## src/rtl/jk_reg_bank.sv

```systemverilog
// Multi-mode (JK/T/D/SR) register bank with parallel load, clock enable,
// per-bit change pulses, a saturating change counter and a sticky SR error flag.
module jk_reg_bank #(
  parameter int               WIDTH   = 8,
  parameter logic [WIDTH-1:0] RST_VAL = '0,
  parameter int               CNT_W   = 8
) (
  input  logic             clk,
  input  logic             rst,
  input  logic             en,
  input  logic             load,
  input  logic [WIDTH-1:0] d,
  input  logic [1:0]       mode,
  input  logic [WIDTH-1:0] j,
  input  logic [WIDTH-1:0] k,
  output logic [WIDTH-1:0] q,
  output logic [WIDTH-1:0] qn,
  output logic [WIDTH-1:0] chg,
  output logic [CNT_W-1:0] chg_cnt,
  output logic             err
);

  localparam logic [1:0]       MODE_JK = 2'b00;
  localparam logic [1:0]       MODE_T  = 2'b01;
  localparam logic [1:0]       MODE_D  = 2'b10;
  localparam logic [1:0]       MODE_SR = 2'b11;
  localparam logic [CNT_W-1:0] CNT_MAX = {CNT_W{1'b1}};

  logic [WIDTH-1:0] q_r;
  logic [WIDTH-1:0] chg_r;
  logic [CNT_W-1:0] cnt_r;
  logic             err_r;
  logic [WIDTH-1:0] q_next_s;
  logic             illegal_s;
  logic             changed_s;

  // Next-state selection: load beats enable; SR 11 holds its bit and flags an error.
  always_comb begin
    q_next_s  = q_r;
    illegal_s = 1'b0;
    if (load) begin
      q_next_s = d;
    end else if (en) begin
      case (mode)
        MODE_JK: q_next_s = (j & ~q_r) | (~k & q_r);
        MODE_T:  q_next_s = q_r ^ j;
        MODE_D:  q_next_s = j;
        MODE_SR: begin
          q_next_s  = (j & ~k) | (q_r & (j | ~k));
          illegal_s = |(j & k);
        end
        default: q_next_s = q_r;
      endcase
    end else begin
      q_next_s = q_r;
    end
  end

  // Any bit difference counts as a single change event.
  always_comb begin
    changed_s = (q_next_s != q_r);
  end

  // State, change pulse, saturating counter and sticky error register.
  always_ff @(posedge clk) begin
    if (rst) begin
      q_r   <= RST_VAL;
      chg_r <= '0;
      cnt_r <= '0;
      err_r <= 1'b0;
    end else begin
      q_r   <= q_next_s;
      chg_r <= q_next_s ^ q_r;
      if (changed_s && (cnt_r != CNT_MAX)) begin
        cnt_r <= cnt_r + {{(CNT_W-1){1'b0}}, 1'b1};
      end else begin
        cnt_r <= cnt_r;
      end
      err_r <= err_r | illegal_s;
    end
  end

  assign q       = q_r;
  assign qn      = ~q_r;
  assign chg     = chg_r;
  assign chg_cnt = cnt_r;
  assign err     = err_r;

endmodule

```

## config.mk

```make
export PLATFORM = asap7
export DESIGN_NAME = jk_reg_bank
export DESIGN_NICKNAME = d
export VERILOG_FILES = /design/src/rtl/jk_reg_bank.sv
export SDC_FILE = /design/constraint.sdc
export NUM_CORES = 1
export LEC_CHECK = 0
export ABC_AREA = 0
export BUFFER_PORTS_ARGS = -buffer_cell BUFx2_ASAP7_75t_R
export CORE_MARGIN = 1
export CORE_UTILIZATION = 57
export CORNER = TC
export DETAILED_ROUTE_END_ITERATION = 10
export HOLD_SLACK_MARGIN = 6.0
export PLACE_DENSITY = 0.87
export SKIP_CTS_REPAIR_TIMING = 1
export SLEW_MARGIN = 20
export SYNTH_ARGS = -nofsm -noshare
export SYNTH_HDL_FRONTEND = slang
export SYNTH_SLANG_ARGS = --single-unit
```

## constraint.sdc

```tcl
# times in ps, capacitances in fF
create_clock -name clk -period 500 [get_ports clk]
set_input_delay 25 -clock clk [delete_from_list [all_inputs] [get_ports clk]]
set_output_delay 25 -clock clk [all_outputs]
set_load 1 [all_outputs]
```

==> impl_metrics.yaml, run 1 <==
run_status:
  status: "complete, no violations"
synthesis:
  syn_nets: 257
  synth_cell_types: 25
  synth_area_um2: 26.9
  synth.area.top_cells: "DFFHQNx1, OA211x2, OAI21x1"
  yosysTopAreaCellShare: 0.271
  synth_top_cell_by_area: "DFFHQNx1"
  syn_area_per_cell_um2: 0.119
  ys_warn_count: 1
  synthTopCellsByCount: "INVx1, DFFHQNx1, AND3x1, OA211x2, OA21x2"
  synth_most_common_cell: "INVx1"
  netlist_instances: 227
  synthFlopType: "DFFHQNx1"
  async_reset_ff_frac: 0
  ys_seq_elements: 25
  synth.yosys.seq_area_share: 0.271
power:
  total_power_uw: 151
  irDropWorstVdd_v: 0.00127
  power.leakage_uw: 0.0261
  power_density_mw_per_mm2: 4580
worst_hold_path:
  worstHoldPathCells: 4
  min_to: "chg_cnt[7]$_SDFFE_PP0P_"
  min-delay-start: "rst"
  holdCritPathClass: "in -> reg"
sta:
  setup_viol: 0
  slew_headroom: 0.526
  hold_viol: 0
  rsz0062_at_grt: "no"
  tns_ps: 0
  finalCriticalPeriod_ps: 370
  fin_crit_sh: 0.740
  fmax_mhz: 2700
  worst_pin_slew_ps: 152
  holdWs_ps: 11.0
  maxSlewViolCount: 0
  fin_skew_ps: 4.11
routing:
  drt_iter0_markers: 51
  post_drt_wl_per_cell_um: 1.60
  first_pass_iters: 3
  viasPerCell: 6.66
  dr_total_vias: 2271
  routed_wl_um: 545
  drc: 0
  ant_nets: 0
global_route:
  grt.overflow.total: 0
  track_usage: 0.0850
  grt_pass1_wl_um: 874
  grt_pass1_vias: 2132
  grt_max_degree: 26
clock_network:
  clk_latency_ps: 50
  path_clk_slew_ps: 44
  numCtsBuffers: 3
  cts_tree: "built"
  cts.sinks: 25
  cts_root_buffer: "BUFx2"
  cts_htree_levels: 1
  cts_buffer_depth: 2
setup_path:
  ff2ff_setup_slack_ps: 139
  critical_path_class: "in -> reg"
  reg2regPathDepth: 7
  critPathArrivalTime_ps: 408
  critPathBufInv: 2
  cp_num_cells: 8
  r2r_start: "q[2]$_SDFF_PP0_"
  r2r-end: "chg_cnt[1]$_SDFFE_PP0P_"
  cp-end-kind: "register"
  crit_family: "simple AND/OR/NAND/NOR gates"
  max_stage_delay_ps: 81
  crit_required_ps: 538
  crit_path_start_kind: "input port"
  cp_max_fo: 25
  path_cells: "BUFx2 -> INVx1 -> OA31x2 -> AO221x1 -> AO22x1 -> OR4x1 -> NAND2x1 -> AND3x2"
  crit_slowest_cell: "OR4x1"
floorplanning:
  initial_core_util: 0.586
  row_count: 25
  core_region_area_um2: 45.9
  pin_count: 63
  die_width_um: 8.87
  die_y_um: 8.87
  die_area_um2: 78.7
finish:
  post-route-util: 0.717
  drive_gt1_frac: 0.464
  nNetsFinal: 322
  diodes: 0
  n_fill_cell: 261
  final_cells: 341
  synthToLayoutAreaGrowth_pct: 22.4
  multi_input_area_um2: 16.8
  regArea_um2: 7.29
flow_run:
  cap_violations: 0
placed_design:
  dp_cells: 327
  portBuffers: 62
  routabilityCongestion: 0.506
  dp_hpwl_um: 420
-- tightest hold or removal path: stages --
cell     delay (ps)
BUFx2            14
BUFx2            19
BUFx2            18
AOI21x1           8
-- routing by layer --
metal	vias to the layer above	routed length (um)	GRT usage
M1	940	-	-
M3	138	272	0.173
M5	0	31	0.0460
M4	39	55	0.0270
M2	1154	185	0.169
M7	-	0	0
M6	0	0	0
-- cell type report --
type | instances | share of cell area
sequential | 25 | 0.221
timing repair buffer | 72 | 0.159
inverter | 40 | 0.0531
clock buffer | 4 | 0.0128
tap | 50 | 0.0442
multi-input combinational | 150 | 0.509
-- worst max-delay path by stage --
stage	from	end	slack (ps)
4_1_cts	load	chg_cnt[1]$_SDFFE_PP0P_	135
2_1_floorplan	mode[1]	chg_cnt[4]$_SDFFE_PP0P_	167
5_1_grt	load	chg_cnt[1]$_SDFFE_PP0P_	122
3_3_place_gp	load	chg_cnt[6]$_SDFFE_PP0P_	78
6_report	load	chg_cnt[1]$_SDFFE_PP0P_	130
3_5_place_dp	load	chg_cnt[1]$_SDFFE_PP0P_	76
-- power by group --
part / total [uW] / internal (uW) / switching [uW]
clock network: 33.0 / 14.6 / 18.4
registers: 67.8 / 63.4 / 4.39
logic: 50.2 / 26.7 / 23.5
total: 151 / 105 / 46.3
-- placed cells by master, fill, tap and decap left out, drive strengths merged --
cell type and count:
OR3 1, OA21 17, NOR2 5, OA31 8, AOI21 1, OA211 17, OR4 11, AO21 7
INV 40, AO221 8, DFFHQN 25, AND5 1, NAND2 15, BUF 76, OAI21 16, NOR3 1
XOR2 1, OR2 9, AND3 22, AND4 2, AO22 8
-- cell families after synthesis --
kind of cell / synth area share
AOI/OAI and AO/OA: 0.382
buffers and inverters: 0.106
DFF: 0.271
xor gates and xnor gates: 0.00596
and+or+nand+nor: 0.236
-- sequential cells by signal, indices dropped and copies added, names as in the netlist --
signal and cells:
err 1, chg 8, q 8, chg_cnt 8
-- per-stage QoR --
step | worst slack, ps | cell area (um^2)
2_1_floorplan | 167 | 26.9
5_1_grt | 122 | 33.0
3_5_place_dp | 75.8 | 31.8
6_report | 130 | 33.0
3_3_place_gp | 78.2 | 31.8
4_1_cts | 135 | 32.2
Note: power is estimated with default switching activity, not from simulation.
==> inputs of run 2 (changes only) <==
Settings changed: CORE_UTILIZATION 57 to 48, PLACE_DENSITY 0.87 to 0.78.
Clock period 500 ps to 300 ps, I/O delays scaled along.
==> run 2 against run 1 <==
The flow now finishes with violations (setup timing). Sequential power is 62% higher. Utilization is 3.5 points lower. Highest routed layer unchanged. Setup slack worse by 140 ps. Final cell count is 14% higher. Sequential cell count stayed put. Total power is 78% higher.
==> impl_metrics.yaml, run 2 (same netlist as run 1, synthesis figures left out) <==
clock_network:
  clk_latency_ps: 51
  cts_tree: "built"
  cts.sinks: 25
  cts_htree_levels: 1
  numCtsBuffers: 3
  cts_root_buffer: "BUFx2"
  path_clk_slew_ps: 46
  cts_buffer_depth: 2
sta:
  fin_skew_ps: 4.81
  setup_viol: 6
  rsz0062_at_grt: "yes"
  finalCriticalPeriod_ps: 309
  worst_pin_slew_ps: 152
  slew_headroom: 0.526
  maxSlewViolCount: 0
  fmax_mhz: 3240
  holdWs_ps: 7.70
  hold_viol: 0
  finalWorstSetupSlack_ps: -8.82
  fin_crit_sh: 1.03
run_status:
  status: "finished with violations"
  violations: "setup timing"
placed_design:
  dp_hpwl_um: 475
  dpl_cell_area_um2: 35.5
  pre_cts_slack_ps: -29.5
  portBuffers: 62
  routabilityCongestion: 0.516
flow_run:
  cap_violations: 0
power:
  power.leakage_uw: 0.0317
  p_int_uw: 188
  irDropWorstVdd_v: 0.00229
  switchingPower_uw: 80.8
  power_density_mw_per_mm2: 7250
  switching_share: 0.301
  total_power_uw: 269
  p_comb_frac: 0.386
  p_clk_frac: 0.206
  power_frac_seq: 0.409
setup_path:
  cp_max_fo: 13
  path_cells: "OA21x2 -> OA31x2 -> AO221x1 -> AO22x1 -> OR4x1 -> BUFx6f -> NAND2x1 -> AND3x2"
  crit_path_start_kind: "register"
  cp-end-kind: "register"
  crit_slowest_cell: "DFFHQNx1"
  critical_path_class: "reg -> reg"
  max_stage_delay_ps: 70
  critPathBufInv: 1
  critPathArrivalTime_ps: 347
  crit_required_ps: 338
  crit_family: "compound AO/OA/AOI/OAI gates"
finish:
  n_fill_cell: 319
  multi_input_area_um2: 16.8
  synthToLayoutAreaGrowth_pct: 37.6
  final_cell_mix: "BUFx2, INVx1, BUFx3, DFFHQNx1"
  drive_gt1_frac: 0.533
  nNetsFinal: 365
  mostFrequentLayoutCell: "BUFx2"
  diodes: 0
  design_area_um2: 37.0
  regArea_um2: 7.29
global_route:
  grt.overflow.total: 0
  grt_pass1_vias: 2357
  grt_max_degree: 25
  track_usage: 0.0806
  grt_pass1_wl_um: 950
routing:
  viasPerCell: 6.41
  drc: 0
  m2_length_um: 211
  wl_m4_um: 66
  drt_iter0_markers: 56
  routed_wl_um: 589
  dr_wl_m3_um: 278
  first_pass_iters: 4
  dr_total_vias: 2487
  ant_nets: 0
  post_drt_wl_per_cell_um: 1.52
floorplanning:
  row_count: 27
  initial_core_util: 0.496
  pin_count: 63
  die_y_um: 9.49
  die_width_um: 9.49
  die_area_um2: 90.1
  core_region_area_um2: 54.3
worst_hold_path:
  holdCritPathClass: "in -> reg"
## run 2: final cells by class
class / instances / area share
timing repair buffer: 115 / 0.249
tap: 54 / 0.0425
multi-input combinational: 150 / 0.453
inverter: 40 / 0.0472
sequential: 25 / 0.197
clock buffer: 4 / 0.0114
## run 2: tightest hold or removal path, delay by kind of cell
| kind | cells | cell delay [ps] |
|---|---|---|
| buffers and inverters | 2 | 33 |
| AO/OA/AOI/OAI | 1 | 31 |
## run 2: per-stage QoR
| step | instances | setup TNS, ps | utilization |
|---|---|---|---|
| after floorplan | 227 | -135 | - |
| after detailed placement | 369 | -190 | 0.654 |
| after CTS | 373 | -29.7 | 0.662 |
| after global placement | 369 | -176 | 0.654 |
| final | 388 | -39.5 | 0.682 |
| after global routing | 388 | -90.7 | 0.682 |
## run 2: path summary, 6_finish.rpt
kind / from / endpoint / slack, ps / cells after the start
setup / recovery: q[4]$_SDFF_PP0_ / chg_cnt[1]$_SDFFE_PP0P_ / -9 / 8
hold / removal: d[1] / q[1]$_SDFF_PP0_ / 8 / 3
setup reg to reg: q[4]$_SDFF_PP0_ / chg_cnt[1]$_SDFFE_PP0P_ / -9 / 8
hold reg to reg: chg_cnt[7]$_SDFFE_PP0P_ / chg_cnt[7]$_SDFFE_PP0P_ / 57 / 1
## run 2: per-layer routing
metal / up-vias / global-route usage / share of wire
M7: - / 0 / 0
M6: 0 / 0 / 0
M5: 0 / 0.0321 / 0.054
M4: 32 / 0.0317 / 0.11
M3: 153 / 0.161 / 0.47
M2: 1276 / 0.167 / 0.36
M1: 1026 / - / -
## run 2: power groups by stage
stage	Combinational, uW	Sequential (uW)	Clock [uW]
global placement	99.5	114	0
global route	109	110	57.9
finish	104	110	55.3
CTS	101	110	56.0
floorplan	60.7	117	0
detailed placement	101	114	0
==> inputs of run 3 (changes only) <==
Settings changed: BUFFER_PORTS_ARGS -buffer_cell BUFx2_ASAP7_75t_R to -buffer_cell BUFx4_ASAP7_75t_R.
==> run 3 against run 2 <==
The run still ends with setup timing unresolved. Sequential cell count did not move. Clock power fell by 20%. Sequential power barely moved. Fmax fell by 0.18%. Critical path type unchanged. Combinational power rose by 9.6%. Non-clock buffer count did not move.
==> impl_metrics.yaml, run 3 (same netlist as run 1, synthesis figures left out) <==
finish:
  nNetsFinal: 365
  post-route-util: 0.713
  drive_gt1_frac: 0.536
  synthToLayoutAreaGrowth_pct: 43.8
  design_area_um2: 38.7
  diodes: 0
  final_cell_mix: "BUFx4, INVx1, BUFx3, DFFHQNx1"
  n_fill_cell: 296
  mostFrequentLayoutCell: "BUFx4"
worst_hold_path:
  holdCritPathClass: "in -> reg"
  worstHoldPathCells: 3
routing:
  viasPerCell: 6.63
  drt_iter0_markers: 45
  routed_wl_um: 610
  first_pass_iters: 2
  dr_total_vias: 2571
  post_drt_wl_per_cell_um: 1.57
  ant_nets: 0
  drc: 0
global_route:
  track_usage: 0.0836
  grt.overflow.total: 0
  grt_max_degree: 25
  grt_pass1_wl_um: 990
  grt_pass1_vias: 2362
setup_path:
  cp-end-kind: "register"
  critPathArrivalTime_ps: 361
  crit_path_start_kind: "register"
  critical_path_class: "reg -> reg"
  reg2regPathDepth: 8
  crit_required_ps: 351
  cp_max_fo: 7
sta:
  fin_crit_sh: 1.03
  hold_viol: 0
  rsz0062_at_grt: "yes"
  setup_viol: 6
  tns_ps: -41.0
  slew_headroom: 0.530
  maxSlewViolCount: 0
  finalWorstSetupSlack_ps: -9.38
  fin_skew_ps: 5.71
  worst_pin_slew_ps: 150
  fmax_mhz: 3230
  holdWs_ps: 13.3
  finalCriticalPeriod_ps: 309
placed_design:
  routabilityCongestion: 0.522
  dpl_cell_area_um2: 37.5
  dp_hpwl_um: 499
  portBuffers: 62
floorplanning:
  die_y_um: 9.49
  die_width_um: 9.49
  core_region_area_um2: 54.3
  pin_count: 63
  initial_core_util: 0.496
  row_count: 27
  die_area_um2: 90.1
clock_network:
  cts_buffer_depth: 2
  cts_root_buffer: "BUFx2"
  clk_latency_ps: 51
  path_clk_slew_ps: 45
  cts_tree: "built"
  cts.sinks: 25
  cts_htree_levels: 1
  numCtsBuffers: 3
power:
  power_density_mw_per_mm2: 6910
  total_power_uw: 267
  power.leakage_uw: 0.0353
  irDropWorstVdd_v: 0.00191
run_status:
  violations: "setup timing"
  status: "finished with violations"
flow_run:
  cap_violations: 0
==> run 3: cell count changes in the layout (fill, tap and decap cells not counted) <==
cell    delta
AO22x1     -1
AO22x2     +1
BUFx4     +62
BUFx6f     -1
BUFx2     -64
BUFx10     -1
BUFx3      +4
==> run 3: worst paths after layout <==
kind | startpoint | end | slack, ps
setup / recovery | q[6]$_SDFF_PP0_ | chg_cnt[6]$_SDFFE_PP0P_ | -9
setup reg to reg | q[6]$_SDFF_PP0_ | chg_cnt[6]$_SDFFE_PP0P_ | -9
hold reg to reg | chg_cnt[7]$_SDFFE_PP0P_ | chg_cnt[7]$_SDFFE_PP0P_ | 57
hold / removal | d[2] | q[2]$_SDFF_PP0_ | 13
==> run 3: layout make-up <==
class                   instances  area, um^2  share of cell area
repair buffers                115        11.0               0.285
inverters                      40        1.75              0.0452
clock buffers                   4       0.292             0.00753
well taps                      54        1.57              0.0407
flip-flops and latches         25        7.29               0.188
multi-input cells             150        16.8               0.434
==> run 3: routing by layer <==
layer / track usage / wire, um / vias to the layer above
M7: 0 / 0 / -
M6: 0 / 0 / 0
M5: 0.0307 / 29 / 0
M4: 0.0312 / 66 / 34
M3: 0.166 / 293 / 157
M2: 0.178 / 220 / 1354
M1: - / - / 1026
==> run 3: stage by stage <==
| stage | instances | setup slack, ps |
|---|---|---|
| 3_3_place_gp | 372 | -36.0 |
| 3_5_place_dp | 372 | -36.2 |
| 4_1_cts | 376 | -8.21 |
| 5_1_grt | 388 | -15.0 |
| 2_1_floorplan | 227 | -21.6 |
| 6_report | 388 | -9.38 |
==> run 3: worst max-delay path, stage by stage, from the launching register on <==
cell,delay (ps)
DFFHQNx1,70
OA21x2,28
OA31x2,25
AO221x1,33
AO22x2,28
OR4x1,42
BUFx6f,26
AO21x1,22
OA211x2,34
==> run 3: power by group <==
part,internal (uW),total [uW],switching (uW)
sequential,106,110,4.17
clock,13.7,44.0,30.3
combinational,67.4,114,46.3
total,187,267,80.7
